**config.mk**
```make
export PLATFORM = asap7
export DESIGN_NAME = peak_report_receiver
export DESIGN_NICKNAME = d
export VERILOG_FILES = /design/src/rtl/peak_report_pkg.sv /design/src/rtl/sat_counter32.sv /design/src/rtl/peak_report_receiver.sv
export SDC_FILE = /design/constraint.sdc
export NUM_CORES = 1
export LEC_CHECK = 0
export BUFFER_PORTS_ARGS = -buffer_cell BUFx2_ASAP7_75t_R
export CAP_MARGIN = 40
export CORE_MARGIN = 2
export CORE_UTILIZATION = 50
export CORNER = TC
export DETAILED_ROUTE_END_ITERATION = 6
export GPL_ROUTABILITY_DRIVEN = 0
export GPL_TIMING_DRIVEN = 0
export PLACE_DENSITY = 0.79
export REMOVE_ABC_BUFFERS = 1
export SETUP_SLACK_MARGIN = 20.0
export SYNTH_ARGS = -nofsm -noshare
export SYNTH_HDL_FRONTEND = slang
export SYNTH_SLANG_ARGS = --single-unit
```
**constraint.sdc**
```tcl
# times in ps, capacitances in fF
create_clock -name aclk -period 500 [get_ports aclk]
set_clock_uncertainty 20 [all_clocks]
set_input_delay 150 -clock aclk [delete_from_list [all_inputs] [get_ports aclk]]
set_output_delay 150 -clock aclk [all_outputs]
set_load 1 [all_outputs]
```
**src/rtl/peak_report_pkg.sv**
```systemverilog
// Shared definitions for the peak-report stream: field offsets, framing constants and receiver FSM states.
// The range detector is intended to build its beats from the same offsets.
package peak_report_pkg;

  localparam logic [31:0] PK_MAGIC = 32'h504B504B;
  localparam logic [15:0] PK_TAG   = 16'hBEEF;

  localparam int PK_MAGIC_LSB    = 0;
  localparam int PK_TAG_LSB      = 32;
  localparam int PK_THR_LSB      = 48;
  localparam int PK_THR_DUP_LSB  = 56;
  localparam int PK_CID_LSB      = 64;
  localparam int PK_AWG_LSB      = 128;
  localparam int PK_FREQ_LSB     = 160;
  localparam int PK_TW_LSB       = 192;
  localparam int PK_CMAX_LSB     = 224;
  localparam int PK_PIDX_LSB     = 256;
  localparam int PK_PIDX_DUP_LSB = 288;
  localparam int PK_PVAL_LSB     = 320;
  localparam int PK_PVAL_DUP_LSB = 384;
  localparam int PK_NPK_LSB      = 448;
  localparam int PK_NPK_DUP_LSB  = 480;

  typedef enum logic [2:0] {
    ST_IDLE  = 3'd0,
    ST_CHECK = 3'd1,
    ST_W0    = 3'd2,
    ST_W1    = 3'd3,
    ST_W2    = 3'd4,
    ST_W3    = 3'd5
  } pk_state_e;

endpackage

```
**src/rtl/sat_counter32.sv**
```systemverilog
// 32-bit event counter that sticks at all-ones; a synchronous clear overrides a same-cycle increment.
module sat_counter32 (
  input  logic        aclk,
  input  logic        aresetn,
  input  logic        inc,
  input  logic        clr,
  output logic [31:0] q
);

  logic [31:0] q_r;

  // count register: clear first, then saturating increment
  always_ff @(posedge aclk or negedge aresetn) begin
    if (!aresetn) begin
      q_r <= 32'd0;
    end else if (clr) begin
      q_r <= 32'd0;
    end else if (inc && (q_r != 32'hFFFF_FFFF)) begin
      q_r <= q_r + 32'd1;
    end else begin
      q_r <= q_r;
    end
  end

  assign q = q_r;

endmodule

```
**src/rtl/peak_report_receiver.sv**
```systemverilog
// Receives 512-bit peak reports, validates them, tracks counter_id continuity, latches the last good
// report and re-serialises each report as a four-word 64-bit stream packet.
module peak_report_receiver
  import peak_report_pkg::*;
#(
  parameter int S_AXI_DATA_WIDTH = 512,
  parameter int M_AXI_DATA_WIDTH = 64,
  parameter bit CHECK_SEQUENCE   = 1'b1,
  parameter bit DROP_ON_ERROR    = 1'b1
) (
  input  logic                        aclk,
  input  logic                        aresetn,
  input  logic [S_AXI_DATA_WIDTH-1:0] s_axis_tdata,
  input  logic                        s_axis_tvalid,
  input  logic                        s_axis_tlast,
  output logic                        s_axis_tready,
  output logic [M_AXI_DATA_WIDTH-1:0] m_axis_tdata,
  output logic                        m_axis_tvalid,
  output logic                        m_axis_tlast,
  input  logic                        m_axis_tready,
  input  logic                        clear_counters,
  output logic [31:0]                 pkt_count,
  output logic [31:0]                 err_count,
  output logic [31:0]                 gap_count,
  output logic [63:0]                 last_counter_id,
  output logic [31:0]                 last_peak_index,
  output logic [63:0]                 last_peak_val,
  output logic [31:0]                 last_num_peaks,
  output logic                        report_valid
);

  generate
    if (S_AXI_DATA_WIDTH != 32'd512) begin : g_bad_s_width
      $error("peak_report_receiver: S_AXI_DATA_WIDTH must be 512");
    end
    if (M_AXI_DATA_WIDTH != 32'd64) begin : g_bad_m_width
      $error("peak_report_receiver: M_AXI_DATA_WIDTH must be 64");
    end
  endgenerate

  pk_state_e   state_r, state_s;
  logic        s_tready_r, m_tvalid_r, m_tlast_r, report_valid_r;
  logic [63:0] m_tdata_r, word_s;
  logic [63:0] cid_r, pval_r, last_cid_r, last_pval_r;
  logic [31:0] pidx_r, npk_r, cmax_r, last_pidx_r, last_npk_r;
  logic [7:0]  thr_r;
  logic        good_r, gap_r, seen_r;
  logic        accept_s, valid_in_s, gap_in_s, in_check_s;
  logic        unused_fields_s;

  assign accept_s = s_axis_tvalid & s_tready_r;

  // The auxiliary chirp fields are carried on the stream but not consumed here.
  assign unused_fields_s = ^s_axis_tdata[PK_CMAX_LSB-1:PK_AWG_LSB];

  // beat validation and continuity test against the previously latched id
  always_comb begin
    valid_in_s = (s_axis_tdata[PK_MAGIC_LSB +: 32] == PK_MAGIC)
               & (s_axis_tdata[PK_TAG_LSB +: 16] == PK_TAG)
               & (s_axis_tdata[PK_THR_LSB +: 8] == s_axis_tdata[PK_THR_DUP_LSB +: 8])
               & (s_axis_tdata[PK_PIDX_LSB +: 32] == s_axis_tdata[PK_PIDX_DUP_LSB +: 32])
               & (s_axis_tdata[PK_PVAL_LSB +: 64] == s_axis_tdata[PK_PVAL_DUP_LSB +: 64])
               & (s_axis_tdata[PK_NPK_LSB +: 32] == s_axis_tdata[PK_NPK_DUP_LSB +: 32])
               & s_axis_tlast;
    gap_in_s   = CHECK_SEQUENCE & valid_in_s & seen_r
               & (s_axis_tdata[PK_CID_LSB +: 64] != (last_cid_r + 64'd1));
  end

  // next-state logic
  always_comb begin
    state_s = state_r;
    case (state_r)
      ST_IDLE:  if (accept_s) state_s = ST_CHECK; else state_s = ST_IDLE;
      ST_CHECK: if (!good_r && DROP_ON_ERROR) state_s = ST_IDLE; else state_s = ST_W0;
      ST_W0:    if (m_axis_tready) state_s = ST_W1; else state_s = ST_W0;
      ST_W1:    if (m_axis_tready) state_s = ST_W2; else state_s = ST_W1;
      ST_W2:    if (m_axis_tready) state_s = ST_W3; else state_s = ST_W2;
      ST_W3:    if (m_axis_tready) state_s = ST_IDLE; else state_s = ST_W3;
      default:  state_s = ST_IDLE;
    endcase
  end

  // output word for the state about to be entered, so tdata holds while stalled
  always_comb begin
    word_s = 64'd0;
    case (state_s)
      ST_W0:   word_s = cid_r;
      ST_W1:   word_s = {pidx_r, npk_r};
      ST_W2:   word_s = pval_r;
      ST_W3:   word_s = {~good_r, 7'b0, thr_r, 16'b0, cmax_r};
      default: word_s = 64'd0;
    endcase
  end

  // state and registered stream handshake outputs
  always_ff @(posedge aclk or negedge aresetn) begin
    if (!aresetn) begin
      state_r    <= ST_IDLE;
      s_tready_r <= 1'b0;
      m_tvalid_r <= 1'b0;
      m_tlast_r  <= 1'b0;
      m_tdata_r  <= 64'd0;
    end else begin
      state_r    <= state_s;
      s_tready_r <= (state_s == ST_IDLE);
      m_tvalid_r <= (state_s == ST_W0) | (state_s == ST_W1) | (state_s == ST_W2) | (state_s == ST_W3);
      m_tlast_r  <= (state_s == ST_W3);
      m_tdata_r  <= word_s;
    end
  end

  // Report capture; validity and gap are resolved at capture so the last_* fields and
  // report_valid become visible together during the CHECK cycle.
  always_ff @(posedge aclk or negedge aresetn) begin
    if (!aresetn) begin
      cid_r  <= 64'd0;
      pidx_r <= 32'd0;
      pval_r <= 64'd0;
      npk_r  <= 32'd0;
      thr_r  <= 8'd0;
      cmax_r <= 32'd0;
      good_r <= 1'b0;
      gap_r  <= 1'b0;
    end else if (accept_s) begin
      cid_r  <= s_axis_tdata[PK_CID_LSB +: 64];
      pidx_r <= s_axis_tdata[PK_PIDX_LSB +: 32];
      pval_r <= s_axis_tdata[PK_PVAL_LSB +: 64];
      npk_r  <= s_axis_tdata[PK_NPK_LSB +: 32];
      thr_r  <= s_axis_tdata[PK_THR_LSB +: 8];
      cmax_r <= s_axis_tdata[PK_CMAX_LSB +: 32];
      good_r <= valid_in_s;
      gap_r  <= gap_in_s;
    end
  end

  // last-good-report latches, update pulse and first-report tracking
  always_ff @(posedge aclk or negedge aresetn) begin
    if (!aresetn) begin
      last_cid_r     <= 64'd0;
      last_pidx_r    <= 32'd0;
      last_pval_r    <= 64'd0;
      last_npk_r     <= 32'd0;
      report_valid_r <= 1'b0;
      seen_r         <= 1'b0;
    end else begin
      report_valid_r <= accept_s & valid_in_s;
      if (accept_s && valid_in_s) begin
        last_cid_r  <= s_axis_tdata[PK_CID_LSB +: 64];
        last_pidx_r <= s_axis_tdata[PK_PIDX_LSB +: 32];
        last_pval_r <= s_axis_tdata[PK_PVAL_LSB +: 64];
        last_npk_r  <= s_axis_tdata[PK_NPK_LSB +: 32];
      end
      if (clear_counters) begin
        seen_r <= 1'b0;
      end else if (accept_s && valid_in_s) begin
        seen_r <= 1'b1;
      end
    end
  end

  assign in_check_s = (state_r == ST_CHECK);

  sat_counter32 u_pkt_cnt (
    .aclk(aclk), .aresetn(aresetn), .inc(in_check_s & good_r), .clr(clear_counters), .q(pkt_count)
  );
  sat_counter32 u_err_cnt (
    .aclk(aclk), .aresetn(aresetn), .inc(in_check_s & ~good_r), .clr(clear_counters), .q(err_count)
  );
  sat_counter32 u_gap_cnt (
    .aclk(aclk), .aresetn(aresetn), .inc(in_check_s & gap_r), .clr(clear_counters), .q(gap_count)
  );

  assign s_axis_tready   = s_tready_r;
  assign m_axis_tdata    = m_tdata_r;
  assign m_axis_tvalid   = m_tvalid_r;
  assign m_axis_tlast    = m_tlast_r;
  assign last_counter_id = last_cid_r;
  assign last_peak_index = last_pidx_r;
  assign last_peak_val   = last_pval_r;
  assign last_num_peaks  = last_npk_r;
  assign report_valid    = report_valid_r;

endmodule
```
==> flow_summary.ini, run 1 <==
[status]
status = complete, but fails checks
violations = max-slew violations, negative setup slack

[critical_path]
cp-end-kind = flop
start_kind = input port
crit_type = input port to flop
critPathRequiredTime_ps = 552
crit_path_max_fanout = 5
slowest_stage = OR5x1
cpPeakStageDelay_ps = 65
worstPathArrival_ps = 584
crit_chain = BUFx2 -> INVx1 -> OAI22x1 -> OR4x1 -> OR5x1 -> OR4x1 -> OR4x1 -> OR4x2 -> BUFx12f -> BUFx12f -> CKINVDCx16 -> BUFx6f -> BUFx6f -> BUFx12f -> AO21x1

[worst_hold_path]
worst_hold_path_type = flop to flop

[clock_network]
numCtsBuffers = 35
clk_latency_ps = 97
clk_pin_slew_worst_paths_ps = 17
cts_tree = built
cts.sinks = 594
h-tree-depth = 2
clockRootBuffer = BUFx8
clock_path_buffers = 3
hold_buffers = 0

[sta]
rsz0062_at_grt = true
timing_hold_violations_final = 0
fin_crit_ps = 532
setup_tns_ps = -4076
worstMarginPinSlew_ps = 349
maxSlewViolCount = 38
slew_headroom_pct = -9.15
layout_setup_ws_ps = -32.0
period_share_pct = 106
setup_viol = 183
fmax_mhz = 1880

[die]
die_w_um = 33.8
die_height_um = 33.8
core_um2 = 874
initial_core_util_pct = 50.7
placementRows = 109
dieArea_um2 = 1140
io_pins = 874

[pwr]
ir_worst_vdd_mv = 2.87
powerDensity_nw_per_um2 = 5070
leakage_nw = 480

[logic_synthesis]
yosysTopAreaCellShare_pct = 50.8
ys_types = 38
synthesis.area_um2 = 444
ys_async_sr_fraction_pct = 100
synth_ff_type = DFFASRHQNx1
ys_top_cells_by_area = DFFASRHQNx1 51%, AO21x1 8.6%, NOR2x1 6.6%
synth_seq_cells = 594
ys.warnings.count = 1
syn_inst = 3037
ys_seq_area_share_pct = 50.8
synth_area_per_cell_um2 = 0.146
yosysTopAreaCell = DFFASRHQNx1

[detailed_routing]
route.detailed.drc = 0
wire_per_inst_um = 3.28
antenna_left = 0
drt_iter0_drc = 1141
routed_wl_um = 15600
drt-pass1-iter-count = 6
vias = 36700
vias_per_cell = 7.71

[grt]
grt.total_usage_pct = 15.6
grt_pass1_wl_um = 21400
overflow = 0
grt_pass1_vias = 31900
grt_max_degree = 94

[flow_run]
cap_violations = 0

[final_layout]
antenna_cells = 0
num-fill-cells = 4353
nets = 4973
area.growth.synth_to_final_pct = 29.9
drive_gt1_share_pct = 32.8

[placed_design]
io_buffers = 777
post-place-ws_ps = -251
dp_hpwl_um = 12300
-- where the power goes --
| part | switching [W] | leakage [nW] | internal [W] |
|---|---|---|---|
| Sequential | 0.000119 | 90.6 | 0.00113 |
| Combinational | 0.000306 | 368 | 0.000277 |
| Clock | 0.000516 | 21.8 | 0.000568 |
-- state kept, by name (all words and copies together) (netlist names), 64 cells and up --
register and count:
last_peak_val 64, pval_r 64, cid_r 64, m_axis_tdata 64, last_counter_id 64
-- cell type report --
type	instances	area (um2)	share of cell area, %
flip-flops and latches	594	225	39.1
multi-input cells	1775	188	32.6
repair buffers	921	90.1	15.6
tie cells	594	26.0	4.51
inverters	528	23.7	4.12
clock buffers	50	13.3	2.31
well taps	273	7.96	1.38
clock inverters	10	1.18	0.205
repair inverters	6	0.816	0.142
-- what timing repair did --
item	in CTS	in global routing
gates resized for setup	198	62
cloned	29	8
setup endpoints to repair	193	196
pin swaps	22	26
setup buffers	50	4
-- logic make-up after synthesis --
family | share of synthesized area, %
XOR/XNOR | 5.75
AO/OA/AOI/OAI | 16.9
buffers and inverters | 7.56
flip-flops | 50.8
other | 0.00986
adder cells (fa/ha/maj) | 0.0296
AND/OR/NAND/NOR | 19.0
-- cell usage in the layout (no fill, tap or decap), types with 9 or more instances in the layout --
cell	instances
OR2x2	46
OAI22x1	39
AO221x1	22
XOR2x2	47
BUFx8	10
OA21x2	18
AND4x1	13
DFFASRHQNx1	594
OR3x1	83
OAI21x1	57
XNOR2x2	111
OR5x1	38
OR4x1	112
OA211x2	11
BUFx12f	57
AND3x1	72
BUFx10	14
NOR3x1	9
BUFx16f	54
OA222x2	64
TIEHIx1	594
AND2x2	112
NAND2x1	64
INVx3	9
INVx1	519
NOR2x2	30
BUFx2	771
NOR2x1	307
AO21x1	438
BUFx6f	29
AND2x4	16
AO22x1	35
BUFx3	19
-- worst paths after layout --
check | startpoint | to | slack [ps] | cells past startpoint
max reg2reg | last_counter_id[36] | gap_r | -17 | 9
max in group asynchronous | aresetn | last_num_peaks[28] | 187 | 3
min reg2reg | pval_r[51] | m_axis_tdata[51] | 30 | 1
min in group asynchronous | aresetn | u_gap_cnt.q[1] | 34 | 1
min | pval_r[51] | m_axis_tdata[51] | 30 | 1
max | s_axis_tdata[484] | last_counter_id[43] | -32 | 15
-- per-layer routing --
layer	track usage (%)	wire (um)
M7	0	18
M6	0.122	28
M5	6.07	1090
M4	9.23	3030
M3	30.6	7190
M2	31.0	4230
-- worst max-delay path: cells and delay by family --
family                 cells  cell delay [ps]
buffers and inverters      8              138
AO/OA/AOI/OAI              2               35
AND/OR/NAND/NOR            5              248
-- synthesized netlist by cell type, drive strengths merged (2+ instances only) --
library cell,n
NAND3,3
DFFASRHQN,594
OAI21,57
AO21,438
AND5,3
OR2,46
OR5,39
OA21,18
OA211,11
AOI211,2
BUF,140
XNOR2,112
OR4,113
AO221,22
NAND2,66
OA222,64
NOR3,9
AND3,72
AND2,128
OA31,3
AOI21,3
OR3,87
AO22,37
NOR2,337
AND4,13
OAI22,39
XOR2,47
INV,528
-- through the flow --
stage	hold WS, ps	utilization [%]	instance area [um2]	cells	power, W
floorplan	36.7	-	459	3490	0.00169
global placement	37.2	59.9	524	4540	0.00190
detailed placement	37.6	61.8	540	4600	0.00184
CTS	30.6	65.4	572	4739	0.00291
global route	30.9	65.9	576	4751	0.00299
finish	30.4	65.9	576	4751	0.00292
(Power assumes the default switching activity.)
==> run 2: changes to the inputs <==
--- a/config.mk
+++ b/config.mk
@@ -7,6 +7,7 @@
 export LEC_CHECK = 0
 export BUFFER_PORTS_ARGS = -buffer_cell BUFx2_ASAP7_75t_R
 export CAP_MARGIN = 40
+export CORE_ASPECT_RATIO = 0.5
 export CORE_MARGIN = 2
 export CORE_UTILIZATION = 50
 export CORNER = TC
==> run 2 against run 1 <==
Net effect:
- the run still ends with max-slew violations, negative setup slack unresolved
- setup slack got worse by 27 ps
- register-to-register slack got worse by 39 ps
- wire length fell by 2.1%
- combinational power barely moved
- flip-flop and latch count did not move
- clock power fell by 11%
- critical endpoint is now last_peak_val[17]
- total power fell by 4.1%
- largest cell class unchanged
- sequential share of layout area rose by 0.28 points
- first-iteration DRC count fell by 15%
- final cell count fell by 2.0%
==> flow_summary.ini, run 2 (synthesized netlist as in run 1, its figures left out) <==
[status]
status = complete, but fails checks
violations = max-slew violations, negative setup slack

[detailed_routing]
m3_length_um = 6940
route.detailed.drc = 0
routed_wl_um = 15300
wl_m4_um = 2690
vias = 36500
wire_per_inst_um = 3.28
vias_per_cell = 7.85
antenna_left = 0
drt_iter0_drc = 975
wl_m2_um = 4040
drt-pass1-iter-count = 4

[die]
io_pins = 874
core_um2 = 875
placementRows = 77
dieArea_um2 = 1160
initial_core_util_pct = 50.7
die_height_um = 25.1
die_w_um = 46.1

[pwr]
ir_worst_vdd_mv = 3.23
swShare_pct = 34.5
totalPowerFinal_w = 0.00280
p_int_w = 0.00183
powerDensity_nw_per_um2 = 4900
pwr-share-clk_pct = 34.5
p_sw_w = 0.000966
leakage_nw = 474
p_comb_share_pct = 20.9
pwr-share-seq_pct = 44.7

[clock_network]
cts_tree = built
clockRootBuffer = BUFx8
clk_latency_ps = 106
numCtsBuffers = 29
cts.sinks = 594
clock_path_buffers = 3
clk_pin_slew_worst_paths_ps = 19
h-tree-depth = 1

[final_layout]
utilization_pct = 65.4
mostFrequentLayoutCells = 769 x BUFx2, 594 x DFFASRHQNx1, 594 x TIEHIx1
antenna_cells = 0
layout_commonest_cell = BUFx2
nets = 4959
drive_gt1_share_pct = 33.3
stdcell_count = 4657
area.growth.synth_to_final_pct = 28.9

[sta]
setup_viol = 192
fin_hold_ws_ps = 24.2
rsz0062_at_grt = true
fin_crit_ps = 559
timing_hold_violations_final = 0
worstMarginPinSlew_ps = 336
layout_setup_ws_ps = -59.2
slew_headroom_pct = -5.05
period_share_pct = 112
fmax_mhz = 1790
maxSlewViolCount = 21

[critical_path]
r2r-end = gap_r
cpPeakStageDelay_ps = 60
crit_chain = BUFx12f -> INVx5 -> AO22x2 -> OR4x1 -> OR5x1 -> OR4x1 -> OR4x1 -> OR4x2 -> BUFx6f -> BUFx12f -> BUFx12f -> BUFx12f -> BUFx12f -> BUFx3 -> INVx6 -> AO21x1
worstPathArrival_ps = 621
start_kind = input port
cp.depth = 16
slowest_stage = OR5x1
r2r-start = last_counter_id[1]
cpMostUsedCell = BUFx12f
worst-path-buf-inv = 9
critPathRequiredTime_ps = 561
r2r_cells = 9
crit_path_max_fanout = 15
critPathTopFamily = simple AND/OR/NAND/NOR gates
critical_path.endpoint = last_peak_val[17]
cp-end-kind = flop
reg2reg_slack_ps = -55
crit_type = input port to flop
startpoint = s_axis_tdata[271]

[grt]
grt_max_degree = 97
overflow = 0
grt_pass1_vias = 32200
grt_pass1_wl_um = 20900
grt.total_usage_pct = 15.0

[worst_hold_path]
worst_hold_path_type = input port to async pin

[placed_design]
place_inst = 4519
io_buffers = 777
dp_hpwl_um = 12000

[flow_run]
cap_violations = 0
-- run 2: cell type report --
| class | count | area [um2] |
|---|---|---|
| Fill cell | 4318 | 303 |
| Sequential cell | 594 | 225 |
| Multi-Input combinational cell | 1774 | 189 |
| Timing Repair Buffer | 919 | 89.9 |
| Tie cell | 594 | 26.0 |
| Inverter | 528 | 23.5 |
| Clock buffer | 32 | 9.39 |
| Tap cell | 193 | 5.63 |
| Clock inverter | 22 | 3.44 |
| Timing Repair inverter | 1 | 0.117 |
-- run 2: worst min-delay path by stage --
stage	depth (start not counted)	slack, ps	start	to
2_1_floorplan	1	37	pval_r[63]	m_axis_tdata[63]
3_3_place_gp	1	37	pval_r[54]	m_axis_tdata[54]
3_5_place_dp	1	38	pval_r[23]	m_axis_tdata[23]
4_1_cts	1	25	aresetn	u_err_cnt.q[18]
5_1_grt	1	20	aresetn	u_err_cnt.q[16]
6_report	1	24	aresetn	u_err_cnt.q[18]
-- run 2: repair_timing --
item / in CTS / in global routing
resized for setup: 139 / 108
endpoints found under the setup margin: 191 / 205
gates cloned: 20 / 5
setup buffers: 32 / 27
pin swaps: 35 / 22
hold buffers: 0 / 0
-- run 2: through the flow --
step | TNS, ps | worst slack (ps) | instance area, um2
6_report | -8066 | -59.2 | 572
5_1_grt | -9300 | -65.6 | 572
4_1_cts | -6642 | -54.0 | 563
3_5_place_dp | -45344 | -331 | 537
3_3_place_gp | -999067 | -2349 | 521
2_1_floorplan | -363942 | -1537 | 459
-- run 2: routing by layer --
layer / vias up / track usage, %
M7: - / 0
M6: 2 / 0
M5: 12 / 8.08
M4: 940 / 8.22
M3: 3734 / 29.5
M2: 19600 / 28.6
M1: 12300 / -
-- run 2: power groups by stage --
stage	Combinational [W]	Sequential, W	Clock, W
2_1_floorplan	0.000438	0.00125	0
3_3_place_gp	0.000620	0.00128	0
3_5_place_dp	0.000565	0.00127	0
4_1_cts	0.000572	0.00125	0.000963
5_1_grt	0.000607	0.00126	0.00100
6_report	0.000584	0.00125	0.000965
-- run 2: worst reg2reg max path, stage by stage, from the launching register on --
cell,delay [ps]
DFFASRHQNx1,82
OR5x1,71
OR3x1,71
OR3x2,69
OR4x1,48
XNOR2x2,27
OR5x1,47
OR4x1,36
OR4x1,41
AO32x1,33
==> run 3: changes to the inputs <==
--- a/config.mk
+++ b/config.mk
@@ -14,7 +14,7 @@
 export DETAILED_ROUTE_END_ITERATION = 6
 export GPL_ROUTABILITY_DRIVEN = 0
 export GPL_TIMING_DRIVEN = 0
-export PLACE_DENSITY = 0.79
+export PLACE_DENSITY = 0.76
 export REMOVE_ABC_BUFFERS = 1
 export SETUP_SLACK_MARGIN = 20.0
 export SYNTH_ARGS = -nofsm -noshare
==> constraint.sdc (replaced) <==
# times in ps, capacitances in fF
create_clock -name aclk -period 680 [get_ports aclk]
set_clock_uncertainty 20 [all_clocks]
set_input_delay 204 -clock aclk [delete_from_list [all_inputs] [get_ports aclk]]
set_output_delay 204 -clock aclk [all_outputs]
set_load 1 [all_outputs]
==> run 3 against run 2 <==
Net effect:
- the run now ends clean
- sequential share of layout area rose by 1.4 points
- total power fell by 26%
- design area fell by 3.5%
- core utilization fell by 2.3 points
- via count fell by 2.2%
- wire length fell by 2.9%
- register-to-register slack improved by 160 ps
- critical path depth did not move
- largest cell class unchanged
==> flow_summary.ini, run 3 (synthesized netlist as in run 1, its figures left out) <==
[detailed_routing]
vias = 35700
wire_per_inst_um = 3.24
drt-pass1-iter-count = 5
drt_iter0_drc = 1110
route.detailed.drc = 0
antenna_left = 0
vias_per_cell = 7.80
routed_wl_um = 14800

[final_layout]
num-fill-cells = 4558
area.growth.synth_to_final_pct = 24.4
mostFrequentLayoutCells = 777 x BUFx2, 594 x DFFASRHQNx1, 594 x TIEHIx1
antenna_cells = 0
drive_gt1_share_pct = 30.4
layout_commonest_cell = BUFx2
nets = 4883
fin_area_um2 = 552

[pwr]
leakage_nw = 424
powerDensity_nw_per_um2 = 3750
ir_worst_vdd_mv = 2.35

[critical_path]
critPathRequiredTime_ps = 752
crit_type = input port to flop
worstPathArrival_ps = 734
cp-end-kind = flop
crit_path_max_fanout = 19
start_kind = input port

[clock_network]
cts_tree = built
clock_path_buffers = 3
cts.sinks = 594
numCtsBuffers = 29
h-tree-depth = 1
clockRootBuffer = BUFx8
clk_latency_ps = 108
clk_pin_slew_worst_paths_ps = 20

[grt]
grt_pass1_wl_um = 20400
grt_max_degree = 101
overflow = 0
grt_pass1_vias = 31300
grt.total_usage_pct = 14.7

[status]
status = completed

[sta]
fin_hold_ws_ps = 29.9
worstMarginPinSlew_ps = 219
fmax_mhz = 1510
setup_tns_ps = 0
maxSlewViolCount = 0
timing_hold_violations_final = 0
period_share_pct = 97.4
rsz0062_at_grt = false
setup_viol = 0
slew_headroom_pct = 31.4
fin_crit_ps = 663

[die]
die_w_um = 46.1
die_height_um = 25.1
dieArea_um2 = 1160
core_um2 = 875
initial_core_util_pct = 50.7
io_pins = 874
placementRows = 77

[placed_design]
dp_hpwl_um = 12000
dpl_cell_area_um2 = 537
io_buffers = 777

[worst_hold_path]
worst_hold_path_type = flop to flop

[flow_run]
cap_violations = 0
-- run 3: cell types whose count changed in the layout (fill, tap and decap cells not counted), moves of 5 or more --
cell,before,now
INVx1,518,523
BUFx2,769,777
NOR2x1,273,337
NOR2x2,64,0
BUFx3,30,4
BUFx10,5,24
BUFx12f,58,7
BUFx6f,18,6
INVx5,8,3
-- run 3: path summary, 6_finish.rpt --
path                                          from             endpoint  slack (ps)  cells past startpoint
worst min register to register          pval_r[28]     m_axis_tdata[28]          30                      1
worst max-delay path             s_axis_tdata[271]  last_counter_id[17]          17                     16
max in group asynchronous                  aresetn            npk_r[16]         132                      5
worst max register to register  last_counter_id[1]                gap_r         105                      9
worst min-delay path                    pval_r[28]     m_axis_tdata[28]          30                      1
min in group asynchronous                  aresetn      u_err_cnt.q[15]          79                      1
-- run 3: worst max-delay path, cell delays in order --
cell     delay [ps]
BUFx2            17
INVx2            13
AO22x1           31
OR4x1            50
OR5x1            63
OR4x1            44
OR4x1            40
OR4x2            53
BUFx6f           23
BUFx10           26
BUFx10           29
BUFx12f          25
BUFx10           29
BUFx12f          23
AND2x2           22
AO21x1           21
-- run 3: where the power goes --
part / total (W) / internal (W) / switching (W)
Clock: 0.000725 / 0.000355 / 0.000370
Sequential: 0.000922 / 0.000831 / 0.0000910
Combinational: 0.000422 / 0.000200 / 0.000222
-- run 3: layer usage --
layer / global-route usage [%] / share of wire (%) / wire [um] / up-vias
M1: - / - / - / 12100
M2: 29.2 / 28 / 4120 / 19300
M3: 29.2 / 46 / 6880 / 3414
M4: 7.13 / 16 / 2360 / 869
M5: 6.99 / 9.6 / 1420 / 14
M6: 0 / 0.20 / 29 / 2
M7: 0 / 0.020 / 3 / -
-- run 3: area by class of cell --
cell class | instances | area, um2 | share of cell area (%)
clock inverters | 11 | 1.28 | 0.233
well taps | 193 | 5.63 | 1.02
tie cells | 594 | 26.0 | 4.71
inverters | 528 | 23.3 | 4.23
repair buffers | 843 | 74.1 | 13.4
repair inverters | 1 | 0.0875 | 0.0159
flip-flops and latches | 594 | 225 | 40.8
clock buffers | 42 | 11.2 | 2.03
multi-input cells | 1774 | 185 | 33.5
-- run 3: through the flow --
step                      worst slack (ps)  instances  util [%]  power, W
after floorplan                      -1411       3490         -   0.00124
after global placement               -2257       4460      59.6   0.00140
after detailed placement              -174       4519      61.4   0.00135
after CTS                             21.5       4578      63.0   0.00206
after global routing                  21.9       4580      63.1   0.00212
final                                 17.5       4580      63.1   0.00207
-- run 3: timing repair --
action	CTS	global route
hold buffers	0	0
pin swaps	5	19
cloned	2	1
gates resized for setup	13	4
setup buffers	4	1
endpoints found under the setup margin	115	87
